## config.mk

```make
export PLATFORM = ihp-sg13g2
export DESIGN_NAME = snitch_hwpe_ctrl_arbiter
export DESIGN_NICKNAME = d
export VERILOG_FILES = /design/src/rtl/snitch_hwpe_ctrl_pkg.sv /design/src/rtl/snitch_hwpe_ctrl_rr_arb.sv /design/src/rtl/snitch_hwpe_ctrl_arbiter.sv
export SDC_FILE = /design/constraint.sdc
export NUM_CORES = 1
export LEC_CHECK = 0
export BUFFER_PORTS_ARGS = -buffer_cell sg13g2_buf_2
export CAP_MARGIN = 30
export CORE_MARGIN = 22
export CORE_UTILIZATION = 30
export DETAILED_ROUTE_END_ITERATION = 10
export PLACE_DENSITY = 0.63
export SLEW_MARGIN = 20
export SYNTH_ARGS = -nofsm -noshare
export SYNTH_HDL_FRONTEND = slang
export SYNTH_SLANG_ARGS = --single-unit
```

## constraint.sdc

```tcl
create_clock -name clk_i -period 2.6 [get_ports clk_i]
set_input_delay 0.65 -clock clk_i [delete_from_list [all_inputs] [get_ports clk_i]]
set_output_delay 0.65 -clock clk_i [all_outputs]
set_load 0.03 [all_outputs]
```

## src/rtl/snitch_hwpe_ctrl_pkg.sv

```systemverilog
// Shared types and default widths for the HWPE control-port arbiter.
package snitch_hwpe_ctrl_pkg;

    typedef enum logic [1:0] {
        StIdle = 2'd0,
        StReq  = 2'd1,
        StResp = 2'd2
    } state_e;

    localparam int unsigned DefaultNrCores       = 8;
    localparam int unsigned DefaultAddrWidth     = 32;
    localparam int unsigned DefaultDataWidth     = 32;
    localparam int unsigned DefaultIdWidth       = 8;
    localparam int unsigned DefaultTimeoutCycles = 1024;

endpackage

```

## src/rtl/snitch_hwpe_ctrl_rr_arb.sv

```systemverilog
// Round-robin selector: first requester at or after the pointer, wrapping at NrCores-1.
module snitch_hwpe_ctrl_rr_arb
    import snitch_hwpe_ctrl_pkg::*;
#(
    parameter  int unsigned NrCores  = DefaultNrCores,
    localparam int unsigned IdxWidth = $clog2(NrCores)
) (
    input  logic [NrCores-1:0]  req_i,
    input  logic [IdxWidth-1:0] ptr_i,
    output logic [NrCores-1:0]  gnt_o,
    output logic [IdxWidth-1:0] idx_o,
    output logic                valid_o
);

    logic [IdxWidth-1:0] cand;

    // Scan NrCores positions starting from the pointer; the first hit wins.
    always_comb begin
        gnt_o   = '0;
        idx_o   = '0;
        valid_o = 1'b0;
        cand    = '0;
        for (int unsigned i = 0; i < NrCores; i++) begin
            cand = IdxWidth'((32'(ptr_i) + i) % NrCores);
            if (!valid_o && req_i[cand]) begin
                gnt_o[cand] = 1'b1;
                idx_o       = cand;
                valid_o     = 1'b1;
            end
        end
    end

endmodule

```

## src/rtl/snitch_hwpe_ctrl_arbiter.sv

```systemverilog
// Serialises core accesses onto a single HWPE control port, one transaction in flight.
// Optional response watchdog: define SNITCH_HWPE_CTRL_TIMEOUT_EN.
module snitch_hwpe_ctrl_arbiter
    import snitch_hwpe_ctrl_pkg::*;
#(
    parameter int unsigned NrCores       = DefaultNrCores,
    parameter int unsigned AddrWidth     = DefaultAddrWidth,
    parameter int unsigned DataWidth     = DefaultDataWidth,
    parameter int unsigned IdWidth       = DefaultIdWidth,
    parameter int unsigned TimeoutCycles = DefaultTimeoutCycles
) (
    input  logic                   clk_i,
    input  logic                   rst_i,
    input  logic [NrCores-1:0]     core_q_valid_i,
    output logic [NrCores-1:0]     core_q_ready_o,
    input  logic [AddrWidth-1:0]   core_q_addr_i [NrCores],
    input  logic [NrCores-1:0]     core_q_write_i,
    input  logic [DataWidth/8-1:0] core_q_strb_i [NrCores],
    input  logic [DataWidth-1:0]   core_q_data_i [NrCores],
    output logic [NrCores-1:0]     core_p_valid_o,
    output logic [DataWidth-1:0]   core_p_data_o,
    output logic                   core_p_error_o,
    output logic                   periph_req_o,
    input  logic                   periph_gnt_i,
    output logic [AddrWidth-1:0]   periph_add_o,
    output logic                   periph_wen_o,
    output logic [DataWidth/8-1:0] periph_be_o,
    output logic [DataWidth-1:0]   periph_data_o,
    output logic [IdWidth-1:0]     periph_id_o,
    input  logic                   periph_r_valid_i,
    input  logic [DataWidth-1:0]   periph_r_data_i,
    input  logic [IdWidth-1:0]     periph_r_id_i,
    output logic                   busy_o
);

    localparam int unsigned IdxWidth = $clog2(NrCores);
    localparam logic [IdxWidth-1:0] LastIdx = IdxWidth'(NrCores - 1);

    // Reject configurations the owner-ID encoding or watchdog cannot support.
    if (NrCores < 2 || NrCores > 16 || IdWidth < IdxWidth || TimeoutCycles < 1) begin : gen_bad_cfg
        $error("snitch_hwpe_ctrl_arbiter: unsupported parameter combination");
    end

    state_e                 state_q, state_d;
    logic [IdxWidth-1:0]    ptr_q, ptr_d;
    logic [IdxWidth-1:0]    owner_q, owner_d;
    logic [AddrWidth-1:0]   addr_q, addr_d;
    logic                   write_q, write_d;
    logic [DataWidth/8-1:0] strb_q, strb_d;
    logic [DataWidth-1:0]   wdata_q, wdata_d;
    logic [DataWidth-1:0]   rdata_q, rdata_d;
    logic                   pulse_q, pulse_d;

    logic [NrCores-1:0]     arb_gnt;
    logic [IdxWidth-1:0]    arb_idx;
    logic                   arb_valid;
    logic                   resp_match;

`ifdef SNITCH_HWPE_CTRL_TIMEOUT_EN
    localparam int unsigned CntWidth = $clog2(TimeoutCycles + 1);
    logic [CntWidth-1:0] cnt_q, cnt_d;
    logic                err_q, err_d;
`endif

    snitch_hwpe_ctrl_rr_arb #(
        .NrCores (NrCores)
    ) i_rr_arb (
        .req_i   (core_q_valid_i),
        .ptr_i   (ptr_q),
        .gnt_o   (arb_gnt),
        .idx_o   (arb_idx),
        .valid_o (arb_valid)
    );

    assign resp_match = periph_r_valid_i && (periph_r_id_i == IdWidth'(owner_q));

    // Next-state logic: accept in IDLE, hold request until grant, wait for matching response.
    always_comb begin
        state_d = state_q;
        ptr_d   = ptr_q;
        owner_d = owner_q;
        addr_d  = addr_q;
        write_d = write_q;
        strb_d  = strb_q;
        wdata_d = wdata_q;
        rdata_d = rdata_q;
        pulse_d = 1'b0;
`ifdef SNITCH_HWPE_CTRL_TIMEOUT_EN
        cnt_d   = cnt_q;
        err_d   = 1'b0;
`endif
        unique case (state_q)
            StIdle: begin
                if (arb_valid) begin
                    state_d = StReq;
                    owner_d = arb_idx;
                    addr_d  = core_q_addr_i[arb_idx];
                    write_d = core_q_write_i[arb_idx];
                    strb_d  = core_q_strb_i[arb_idx];
                    wdata_d = core_q_data_i[arb_idx];
                    ptr_d   = (arb_idx == LastIdx) ? '0 : arb_idx + 1'b1;
                end
            end
            StReq: begin
                if (periph_gnt_i) begin
                    state_d = StResp;
`ifdef SNITCH_HWPE_CTRL_TIMEOUT_EN
                    cnt_d   = '0;
`endif
                end
            end
            StResp: begin
                if (resp_match) begin
                    state_d = StIdle;
                    rdata_d = periph_r_data_i;
                    pulse_d = 1'b1;
                end
`ifdef SNITCH_HWPE_CTRL_TIMEOUT_EN
                else if (cnt_q == CntWidth'(TimeoutCycles - 1)) begin
                    state_d = StIdle;
                    rdata_d = '0;
                    pulse_d = 1'b1;
                    err_d   = 1'b1;
                end else begin
                    cnt_d = cnt_q + 1'b1;
                end
`endif
            end
            default: state_d = StIdle;
        endcase
    end

    // State and payload registers with synchronous reset.
    always_ff @(posedge clk_i) begin
        if (rst_i) begin
            state_q <= StIdle;
            ptr_q   <= '0;
            owner_q <= '0;
            addr_q  <= '0;
            write_q <= 1'b0;
            strb_q  <= '0;
            wdata_q <= '0;
            rdata_q <= '0;
            pulse_q <= 1'b0;
`ifdef SNITCH_HWPE_CTRL_TIMEOUT_EN
            cnt_q   <= '0;
            err_q   <= 1'b0;
`endif
        end else begin
            state_q <= state_d;
            ptr_q   <= ptr_d;
            owner_q <= owner_d;
            addr_q  <= addr_d;
            write_q <= write_d;
            strb_q  <= strb_d;
            wdata_q <= wdata_d;
            rdata_q <= rdata_d;
            pulse_q <= pulse_d;
`ifdef SNITCH_HWPE_CTRL_TIMEOUT_EN
            cnt_q   <= cnt_d;
            err_q   <= err_d;
`endif
        end
    end

    // Output decode; wen is gated so the idle/reset view of the port is all-zero.
    always_comb begin
        core_q_ready_o = (state_q == StIdle && !rst_i) ? arb_gnt : '0;
        periph_req_o   = (state_q == StReq);
        periph_add_o   = addr_q;
        periph_wen_o   = (state_q == StReq) ? ~write_q : 1'b0;
        periph_be_o    = strb_q;
        periph_data_o  = wdata_q;
        periph_id_o    = IdWidth'(owner_q);
        core_p_valid_o = pulse_q ? ({{(NrCores - 1){1'b0}}, 1'b1} << owner_q) : '0;
        core_p_data_o  = rdata_q;
`ifdef SNITCH_HWPE_CTRL_TIMEOUT_EN
        core_p_error_o = err_q;
`else
        core_p_error_o = 1'b0;
`endif
        busy_o         = (state_q != StIdle);
    end

endmodule

```

==> summary.txt, run 1 <==
Run status
  • Outcome: complete, but fails checks
  • Failing checks: max-fanout violations, negative setup slack

STA
  • Max-fanout violation count: 1
  • F_max: 351 MHz
  • Period utilisation layout: 110%
  • Worst Max-Slew Pin Slew: 0.381 ns
  • Final hold violation count: 0
  • Setup WS post-layout: -0.251 ns
  • RSZ-0062 raised after global routing: true
  • Final setup fails: 8
  • Skew final: 0.00405 ns
  • Worst hold slack: 0.279 ns
  • Final Critical Period: 2.85 ns
  • Slew headroom: 84.8%
  • Final slew viol count: 0

Synth
  • Synth warnings: 1
  • Sequential-to-total area share from yosys stat: 30.9%
  • Area share of and/or/nand/nor cells after synthesis: 15.7%
  • Area share of the largest cell type after synthesis: 31.9%
  • Post-synthesis cell area: 17500 um^2
  • Post-synthesis mux area share: 33.8%
  • Synthesized area per cell: 18.9 um^2
  • Synth area leader: mux4_1
  • Post-Syn Instances: 922
  • Largest family of logic cells by synthesized area: multiplexers
  • Compound-Gate Fraction of Synth Area: 10.7%
  • Post-synth top flop: dfrbpq_1
  • Yosys reg bits: 110
  • Top post-synthesis cells by area: mux4_1, dfrbpq_1, nand2_1
  • XOR/XNOR Fraction of Synth Area: 0.333%
  • Count of cell types in the netlist: 40

CTS
  • TritonCTS clock tree: built
  • Clock slew at the register clock pins of the worst setup and hold paths: 0.03 ns
  • H-tree depth: 4
  • Hold Buf Count CTS: 0
  • Largest buffer count on any clock path: 2
  • Later-pin clock latency in the skew report: 0.30 ns
  • Root Buffer: buf_8
  • Clock sink count: 110
  • Total CTS buffers: 17

Cells and area
  • Most frequent cells in the layout: buf_2, nand2_1, buf_1, mux4_1, tiehi
  • Multi-input logic area: 10700 um^2
  • Filler cells: 3403
  • Nets: 2533
  • FF/Latch Area: 5390 um^2
  • Antenna cell count: 0
  • Share of layout cells above drive strength 1: 45.6%
  • Commonest non-fill, non-tap cell in the layout: buf_2
  • Area Overhead vs Synth: 58.1%

Power
  • P_leak: 2080 nW
  • Worst VDD drop: 10.3 mV
  • Power Density: 548 nW/um^2

Detailed routing
  • Starting DRC count in detailed routing: 628
  • Via density: 5.74
  • Post-Route WL: 74200 um
  • DR vias: 11100
  • First-pass DRT Iterations: 4
  • Drt wl/cell: 38.5 um
  • Residual DRC: 0
  • Remaining antenna violation count: 0

GRT
  • First-pass GRT wire length: 102000 um
  • Antenna violations before repair: 0
  • GRT Resource Usage Total: 11.5%
  • Largest net degree at the start of global routing: 17
  • Vias in the first global route: 12000
  • Gr ovfl total: 0

Floorplanning
  • FP Rows: 63
  • Initial core utilization: 30.4%
  • Die Ht: 285 um
  • DIE AREA: 81300 um^2
  • Die W: 285 um
  • Core Region: 57400 um^2
  • Tapcell Cnt: 0
  • I/O Pins: 732

Worst setup path
  • CP Launch Type: primary input
  • Crit-path slowest cell: mux4_1
  • Crit Path Category: primary input to output port
  • Crit path DAT: 2.20 ns
  • CP Max Fanout: 4
  • CP peak stage delay: 0.20 ns
  • Family with the most delay on the worst path: multiplexers
  • CP cell instances: buf_16 > mux4_1 > mux2_2 > nor4_2 > inv_1 > nor3_2 > nand2b_1 > o21ai_1 > inv_1 > mux4_1 > nor2_2 > buf_8
  • CP bufs+invs: 4
  • Worst Path Required: 1.95 ns
  • Critical path capture point type: output port

Placed design
  • Port-buffer cells: 725
  • Final Wtd Congestion: 0.701
  • Hpwl dp: 66500 um
  • Pre-CTS setup slack: -0.321 ns

Job
  • Max-cap viol count: 0

Hold path
  • Hold crit path type: flip-flop to flip-flop
-- report_power, final --
part | internal (mW) | switching [mW] | total (mW)
registers | 2.87 | 0.162 | 3.03
logic | 6.47 | 4.17 | 10.6
clock network | 0.924 | 0.508 | 1.43
-- worst min-delay path: stages (launching register included) --
cell and delay [ns]:
dfrbpq_1 0.18, nand2_1 0.03, nand2_1 0.04
-- cell usage after synthesis (2+ instances only) --
library cell	count
and3_1	2
xor2_1	3
inv_1	5
buf_8	21
a21o_1	9
or2_1	4
o21ai_1	20
a221oi_1	7
nor3_1	7
nand4_1	3
nand2b_1	15
buf_1	36
buf_4	22
a22oi_1	79
a21oi_1	66
and2_1	15
mux4_1	146
nand3_1	11
buf_16	3
nand3b_1	6
inv_2	2
buf_2	26
mux2_1	17
nand2_1	225
nor2b_1	17
dfrbpq_1	110
nor2_1	32
-- cells by family after synthesis --
family	Yosys count
compound gates	182
xor+xnor	4
buf+inv	115
flops	110
mux	164
other cells	2
simple gates	345
-- flip-flops by register name, indices dropped and copies added (netlist names), 2 cells and up --
signal         flops
periph_add_o      32
state_q            2
periph_data_o     32
periph_be_o        4
owner_q            3
core_p_data_o     32
ptr_q              3
-- final cells by class --
cell class	count	area share [%]
repair buffers	982	35.9
clock inverters	2	0.0394
flip-flops and latches	110	19.5
inverters	7	0.151
clock buffers	17	2.72
multi-input cells	695	38.6
tie cells	116	3.05
-- per-stage QoR --
step / util (%) / cell area, um^2 / setup TNS, ns / instances / total power, mW
finish: 48.1 / 27600 / -1.77 / 1929 / 15.1
global route: 48.1 / 27600 / -2.72 / 1929 / 15.8
CTS: 48.0 / 27600 / -1.60 / 1929 / 15.1
detailed placement: 46.0 / 26400 / -16.40 / 1896 / 13.5
global placement: 46.0 / 26400 / -13.34 / 1896 / 13.4
floorplan: - / 18500 / -0.128 / 1036 / 10.5
-- timing repair --
item                       in CTS  in global routing
setup endpoints to repair       8                 47
setup buffers                  15                  1
cloned                          0                  0
gates resized for setup        40                 11
pin swaps                      12                  9
hold endpoints to repair        0                  0
-- layer usage --
layer / routed length, um / global-route usage, %
Metal2: 38200 / 27.6
Metal5: 223 / 0.123
Metal4: 2080 / 0.139
Metal3: 33700 / 19.1
-- final timing paths --
check | from | end | slack (ns) | depth (start not counted)
max reg2reg | ptr_q[2] | periph_data_o[23] | 0.21 | 15
min | periph_add_o[11] | periph_add_o[11] | 0.28 | 2
max | core_q_valid_i[3] | core_q_ready_o[1] | -0.25 | 12
min reg2reg | periph_add_o[11] | periph_add_o[11] | 0.28 | 2
Note: power is estimated with default switching activity, not from simulation.
==> run 2: changes to the inputs <==
--- a/config.mk
+++ b/config.mk
@@ -6,7 +6,8 @@
 export NUM_CORES = 1
 export LEC_CHECK = 0
 export BUFFER_PORTS_ARGS = -buffer_cell sg13g2_buf_2
-export CAP_MARGIN = 30
+export CAP_MARGIN = 20
+export CORE_ASPECT_RATIO = 1.5
 export CORE_MARGIN = 22
 export CORE_UTILIZATION = 30
 export DETAILED_ROUTE_END_ITERATION = 10
==> run 2 against run 1 <==
Against the previous run: the run still ends with max-fanout violations, negative setup slack unresolved; final cell count increased by 0.47%; register-to-register slack got worse by 0.04 ns; hold slack improved by 0.00078 ns; first-iteration DRC count decreased by 4.0%; clock-buffer cell count unchanged; setup slack got worse by 0.047 ns; final area increased by 2.0%; die area increased by 0.54%; highest routed layer unchanged.
==> summary.txt, run 2 (synthesized netlist as in run 1, its figures left out) <==
Job
  • Max-cap viol count: 0 (unchanged)

CTS
  • Total CTS buffers: 17 (unchanged)
  • Clock slew at the register clock pins of the worst setup and hold paths: 0.03 ns (about the same)
  • Root Buffer: buf_16
  • TritonCTS clock tree: built
  • H-tree depth: 4 (unchanged)
  • Hold Buf Count CTS: 0 (unchanged)
  • Later-pin clock latency in the skew report: 0.22 ns (-0.08 ns)
  • Largest buffer count on any clock path: 2 (unchanged)
  • Clock sink count: 110 (unchanged)

Hold path
  • Hold Path Sink: periph_data_o[0]
  • Hold Crit Start: periph_data_o[0]
  • Hold crit path type: flip-flop to flip-flop
  • Hold Crit Depth: 2 (unchanged)

Run status
  • Failing checks: max-fanout violations, negative setup slack
  • Outcome: complete, but fails checks

Floorplanning
  • FP Rows: 77 (+22%)
  • Die Ht: 339 um (+19%)
  • Core Region: 57300 um^2 (-0.18%)
  • Initial core utilization: 30.5% (+0.054 points)
  • I/O Pins: 732 (unchanged)
  • Tapcell Cnt: 0 (unchanged)
  • DIE AREA: 81800 um^2 (+0.54%)
  • Die W: 241 um (-16%)

Worst setup path
  • Crit Path Category: primary input to output port
  • CP peak stage delay: 0.25 ns (+0.05 ns)
  • Crit path DAT: 2.25 ns (+0.05 ns)
  • CP Launch Type: primary input
  • Crit-path slowest cell: a221oi_1
  • Critical path capture point type: output port
  • Critical Path Most Common Cell: a221oi_1
  • R2r startpoint: ptr_q[2]
  • Worst Path Required: 1.95 ns (about the same)
  • Reg-to-reg endpoint: periph_data_o[20]
  • R2R setup slack: 0.17 ns (-0.04 ns)
  • CP Max Fanout: 3 (-1)
  • CP cell instances: buf_16 > buf_1 > mux2_1 > a221oi_1 > buf_2 > and4_1 > a21o_1 > o21ai_1 > a221oi_1 > nand2_1 > nor2_2 > buf_8
  • R2R depth: 16 (+1)

STA
  • Period utilisation layout: 111% (+1.8 points)
  • Max-fanout violation count: 1 (unchanged)
  • Post-route setup TNS: -2.13 ns (-0.353 ns)
  • Slew headroom: 87.8% (+2.9 points)
  • Final hold violation count: 0 (unchanged)
  • Final slew viol count: 0 (unchanged)
  • RSZ-0062 raised after global routing: true
  • Worst hold slack: 0.279 ns (+0.000776 ns)
  • Skew final: 0.00343 ns (-0.000619 ns)
  • Setup WS post-layout: -0.298 ns (-0.0475 ns)
  • Worst Max-Slew Pin Slew: 0.307 ns (-0.0737 ns)
  • Final setup fails: 8 (unchanged)
  • F_max: 345 MHz (-1.6%)
  • Final Critical Period: 2.90 ns (+0.0475 ns)

Cells and area
  • Multi-input logic area: 10700 um^2 (about the same)
  • Antenna cell count: 0 (unchanged)
  • Area Overhead vs Synth: 61.3%
  • Commonest non-fill, non-tap cell in the layout: buf_2
  • FF/Latch Area: 5390 um^2 (unchanged)
  • Filler cells: 3309 (-2.8%)
  • Share of layout cells above drive strength 1: 46.7% (+1.2 points)
  • Fin cells: 1938 (+0.47%)
  • Most frequent cells in the layout: buf_2, nand2_1, mux4_1, buf_1, tiehi
  • Post-route cell area: 28100 um^2 (+2.0%)
  • Nets: 2542 (+0.36%)

Detailed routing
  • Post-Route WL: 75400 um (+1.6%)
  • First-pass DRT Iterations: 4 (unchanged)
  • WL Metal4: 3140 um (+51%)
  • Starting DRC count in detailed routing: 603 (-4.0%)
  • DR vias: 11200 (+1.7%)
  • DR WL Metal3: 35300 um (+4.8%)
  • Remaining antenna violation count: 0 (unchanged)
  • Drt wl/cell: 38.9 um (+1.2%)
  • Via density: 5.80 (+1.2%)
  • Metal2 wire length: 36900 um (-3.4%)
  • Residual DRC: 0 (unchanged)

GRT
  • Gr ovfl total: 0 (unchanged)
  • Largest net degree at the start of global routing: 17 (unchanged)
  • First-pass GRT wire length: 104000 um (+2.0%)
  • Antenna violations before repair: 0 (unchanged)
  • GRT Resource Usage Total: 11.7% (+0.22 points)
  • Vias in the first global route: 12100 (+0.32%)

Power
  • Power Density: 549 nW/um^2 (+0.19%)
  • P_leak: 2060 nW (-0.83%)
  • Final Total Pwr: 15.4 mW (+2.2%)
  • Worst VDD drop: 6.63 mV (-36%)

Placed design
  • Cells after DPL: 1892 (-0.21%)
  • Port-buffer cells: 725 (unchanged)
  • Hpwl dp: 67100 um (+1.0%)
  • Final Wtd Congestion: 0.709 (+1.2%)
  • DP Area: 26100 um^2 (-1.2%)
[run 2: how the worst max path moves through the flow]
stage	startpoint	end	slack, ns	depth (start not counted)
after floorplan	core_q_valid_i[2]	core_q_ready_o[4]	-0.05	14
after global placement	core_q_valid_i[1]	core_q_ready_o[6]	-0.28	12
after detailed placement	core_q_valid_i[0]	core_q_ready_o[5]	-0.27	13
after CTS	core_q_valid_i[3]	core_q_ready_o[7]	-0.26	11
after global routing	core_q_valid_i[1]	core_q_ready_o[7]	-0.44	12
final	core_q_valid_i[3]	core_q_ready_o[7]	-0.30	12
[run 2: final cells by class]
| cell class | instances | area share [%] |
|---|---|---|
| repair buffers | 991 | 37.0 |
| tie cells | 116 | 2.99 |
| multi-input cells | 695 | 37.9 |
| inverters | 7 | 0.148 |
| clock inverters | 2 | 0.0387 |
| clock buffers | 17 | 2.74 |
| flip-flops and latches | 110 | 19.2 |
[run 2: power by group]
group | switching (mW) | internal [mW]
combinational | 4.26 | 6.70
clock | 0.498 | 0.946
sequential | 0.162 | 2.87
[run 2: critical path: cells and delay by family]
kind                   cells  cell delay (ns)
muxes                      1             0.14
buffers and inverters      4             0.39
AOI/OAI and AO/OA          4             0.67
and+or+nand+nor            3             0.40
[run 2: metrics by stage]
stage	util, %	worst slack [ns]
after floorplan	-	-0.0536
after global placement	45.5	-0.276
after detailed placement	45.5	-0.265
after CTS	47.7	-0.257
after global routing	49.1	-0.442
final	49.1	-0.298
[run 2: layer usage]
layer,up-vias,share of wire (%),global-route usage (%)
Metal4,6,4.2,0.557
Metal2,5296,49,27.7
Metal1,5624,-,-
Metal3,323,47,19.5
Metal5,-,0.061,0
[run 2: what timing repair did]
action / 4_1_cts / 5_1_grt
pin swaps: 21 / 88
setup buffers: 18 / 24
cloned: 0 / 0
setup endpoints to repair: 14 / 79
resized for setup: 48 / 75
==> run 3: changes to the inputs <==
--- a/config.mk
+++ b/config.mk
@@ -9,9 +9,9 @@
 export CAP_MARGIN = 20
 export CORE_ASPECT_RATIO = 1.5
 export CORE_MARGIN = 22
-export CORE_UTILIZATION = 30
+export CORE_UTILIZATION = 41
 export DETAILED_ROUTE_END_ITERATION = 10
-export PLACE_DENSITY = 0.63
+export PLACE_DENSITY = 0.81
 export SLEW_MARGIN = 20
 export SYNTH_ARGS = -nofsm -noshare
 export SYNTH_HDL_FRONTEND = slang
==> run 3 against run 2 <==
Against the previous run: the flow still finishes with violations (max-fanout violations, negative setup slack); setup slack got worse by 0.047 ns; sequential power about the same; register-to-register slack got worse by 0.41 ns; maximum frequency decreased by 1.6%; critical path depth unchanged; final cell count increased by 0.41%; die area decreased by 23%; flip-flop and latch count unchanged; global-route usage increased by 4.3 points.
==> summary.txt, run 3 (synthesized netlist as in run 1, its figures left out) <==
Floorplanning
  • Core Region: 41900 um^2 (-27%)
  • FP Rows: 66 (-14%)
  • Die Ht: 297 um (-13%)
  • Initial core utilization: 41.6% (+11 points)
  • I/O Pins: 732 (unchanged)
  • DIE AREA: 63000 um^2 (-23%)
  • Tapcell Cnt: 0 (unchanged)
  • Die W: 212 um (-12%)

STA
  • Final setup fails: 12 (+4)
  • Slew headroom: 88.1% (+0.32 points)
  • Setup WS post-layout: -0.345 ns (-0.0466 ns)
  • Period utilisation layout: 113% (+1.8 points)
  • Post-route setup TNS: -2.66 ns (-0.531 ns)
  • RSZ-0062 raised after global routing: true
  • Final Critical Period: 2.94 ns (+0.0466 ns)
  • Final slew viol count: 0 (unchanged)
  • Worst Max-Slew Pin Slew: 0.299 ns (-0.00815 ns)
  • Skew final: 0.0102 ns (+0.00677 ns)
  • Worst hold slack: 0.277 ns (-0.00226 ns)
  • F_max: 340 MHz (-1.6%)
  • Final hold violation count: 0 (unchanged)
  • Max-fanout violation count: 1 (unchanged)

Run status
  • Outcome: complete, but fails checks
  • Failing checks: max-fanout violations, negative setup slack

GRT
  • Gr ovfl total: 0 (unchanged)
  • First-pass GRT wire length: 107000 um (+3.1%)
  • GRT Resource Usage Total: 16.0% (+4.3 points)
  • Largest net degree at the start of global routing: 17 (unchanged)
  • Vias in the first global route: 11900 (-1.4%)
  • Antenna violations before repair: 0 (unchanged)

Power
  • Worst VDD drop: 9.95 mV (+50%)
  • Logic gate share of total power: 70.5% (-0.5 points)
  • Part of the power in registers: 20.0% (+0.3 points)
  • Final Total Pwr: 15.1 mW (-2.0%)
  • Pint: 10.1 mW (-3.6%)
  • Sw Share: 33.0% (+1.1 points)
  • Power Density: 549 nW/um^2 (about the same)
  • P_leak: 1160 nW (-44%)
  • NetSw: 4.99 mW (+1.4%)
  • Clock power frac: 9.5% (about the same)

Worst setup path
  • Critical path capture point type: output port
  • Crit path DAT: 2.29 ns (+0.04 ns)
  • CP Launch Type: flip-flop
  • CP Max Fanout: 7 (+4)
  • Crit Path Category: flip-flop to output port
  • Worst Path Required: 1.95 ns (about the same)

CTS
  • Clock slew at the register clock pins of the worst setup and hold paths: 0.03 ns (about the same)
  • Total CTS buffers: 17 (unchanged)
  • Hold Buf Count CTS: 0 (unchanged)
  • Largest buffer count on any clock path: 2 (unchanged)
  • H-tree depth: 4 (unchanged)
  • Later-pin clock latency in the skew report: 0.30 ns (+0.08 ns)
  • TritonCTS clock tree: built
  • Root Buffer: buf_8
  • Clock sink count: 110 (unchanged)

Placed design
  • Cells after DPL: 1883 (-0.48%)
  • Port-buffer cells: 725 (unchanged)
  • DP Area: 26100 um^2 (about the same)
  • Pre-CTS setup slack: -0.411 ns (-0.145 ns)
  • Hpwl dp: 69800 um (+3.9%)
  • Final Wtd Congestion: 0.749 (+5.5%)

Detailed routing
  • Residual DRC: 0 (unchanged)
  • Via density: 6.28 (+8.2%)
  • DR WL Metal3: 33400 um (-5.4%)
  • DR vias: 12200 (+8.6%)
  • WL Metal4: 7610 um (+140%)
  • First-pass DRT Iterations: 5 (+1)
  • Post-Route WL: 79100 um (+4.9%)
  • Remaining antenna violation count: 0 (unchanged)
  • Starting DRC count in detailed routing: 1202 (+99%)
  • Drt wl/cell: 40.7 um (+4.5%)
  • Metal2 wire length: 37900 um (+2.7%)
  • Max Used Layer: Metal5

Hold path
  • Hold crit path type: flip-flop to flip-flop

Cells and area
  • Final Util: 65.8% (+17 points)
  • Nets: 2550 (+0.31%)
  • Most frequent cells in the layout: buf_2, nand2_1, buf_1, mux4_1, tiehi
  • Area Overhead vs Synth: 58.1%
  • Antenna cell count: 0 (unchanged)
  • Commonest non-fill, non-tap cell in the layout: buf_2
  • Fin cells: 1946 (+0.41%)
  • Post-route cell area: 27600 um^2 (-2.0%)
  • Share of layout cells above drive strength 1: 45.7% (-1.1 points)

Job
  • Max-cap viol count: 0 (unchanged)
[run 3: worst max-delay path: stages (launching register included)]
cell,delay (ns)
dfrbpq_2,0.26
buf_1,0.13
mux2_1,0.19
a221oi_1,0.24
buf_2,0.14
buf_2,0.08
and4_1,0.18
a21o_1,0.13
o21ai_1,0.06
a221oi_1,0.26
nand2_2,0.12
nor2_2,0.10
buf_8,0.10
[run 3: routing by layer]
layer	vias to the layer above	global-route usage [%]
Metal1	5631	-
Metal2	5753	39.8
Metal3	819	23.7
Metal4	14	2.33
Metal5	-	0.144
[run 3: cell type report]
| type | instances | area, um^2 |
|---|---|---|
| Sequential cell | 110 | 5390 |
| Clock buffer | 17 | 749 |
| Timing Repair Buffer | 999 | 9890 |
| Inverter | 7 | 41.7 |
| Fill cell | 1946 | 14300 |
| Clock inverter | 2 | 10.9 |
| Tie cell | 116 | 842 |
| Multi-Input combinational cell | 695 | 10700 |
[run 3: power by group through the flow]
stage	sequential, mW	clock, mW	combinational, mW
after global routing	3.06	1.53	11.1
after detailed placement	3.06	0	10.1
final	3.03	1.44	10.7
after floorplan	3.28	0	7.20
after CTS	3.03	1.47	10.3
after global placement	3.05	0	9.86
[run 3: worst paths after layout]
check,start,end,slack [ns],cells past startpoint
setup / recovery,ptr_q[2],core_q_ready_o[7],-0.34,12
hold / removal,periph_data_o[9],periph_data_o[9],0.28,2
setup reg to reg,ptr_q[2],ptr_q[2],-0.24,24
hold reg to reg,periph_data_o[9],periph_data_o[9],0.28,2
[run 3: what timing repair did]
| action | 4_1_cts | 5_1_grt |
|---|---|---|
| hold endpoints to repair | 0 | 0 |
| endpoints found under the setup margin | 17 | 20 |
| pin swaps | 6 | 27 |
| resized for setup | 38 | 32 |
| setup buffers | 23 | 27 |
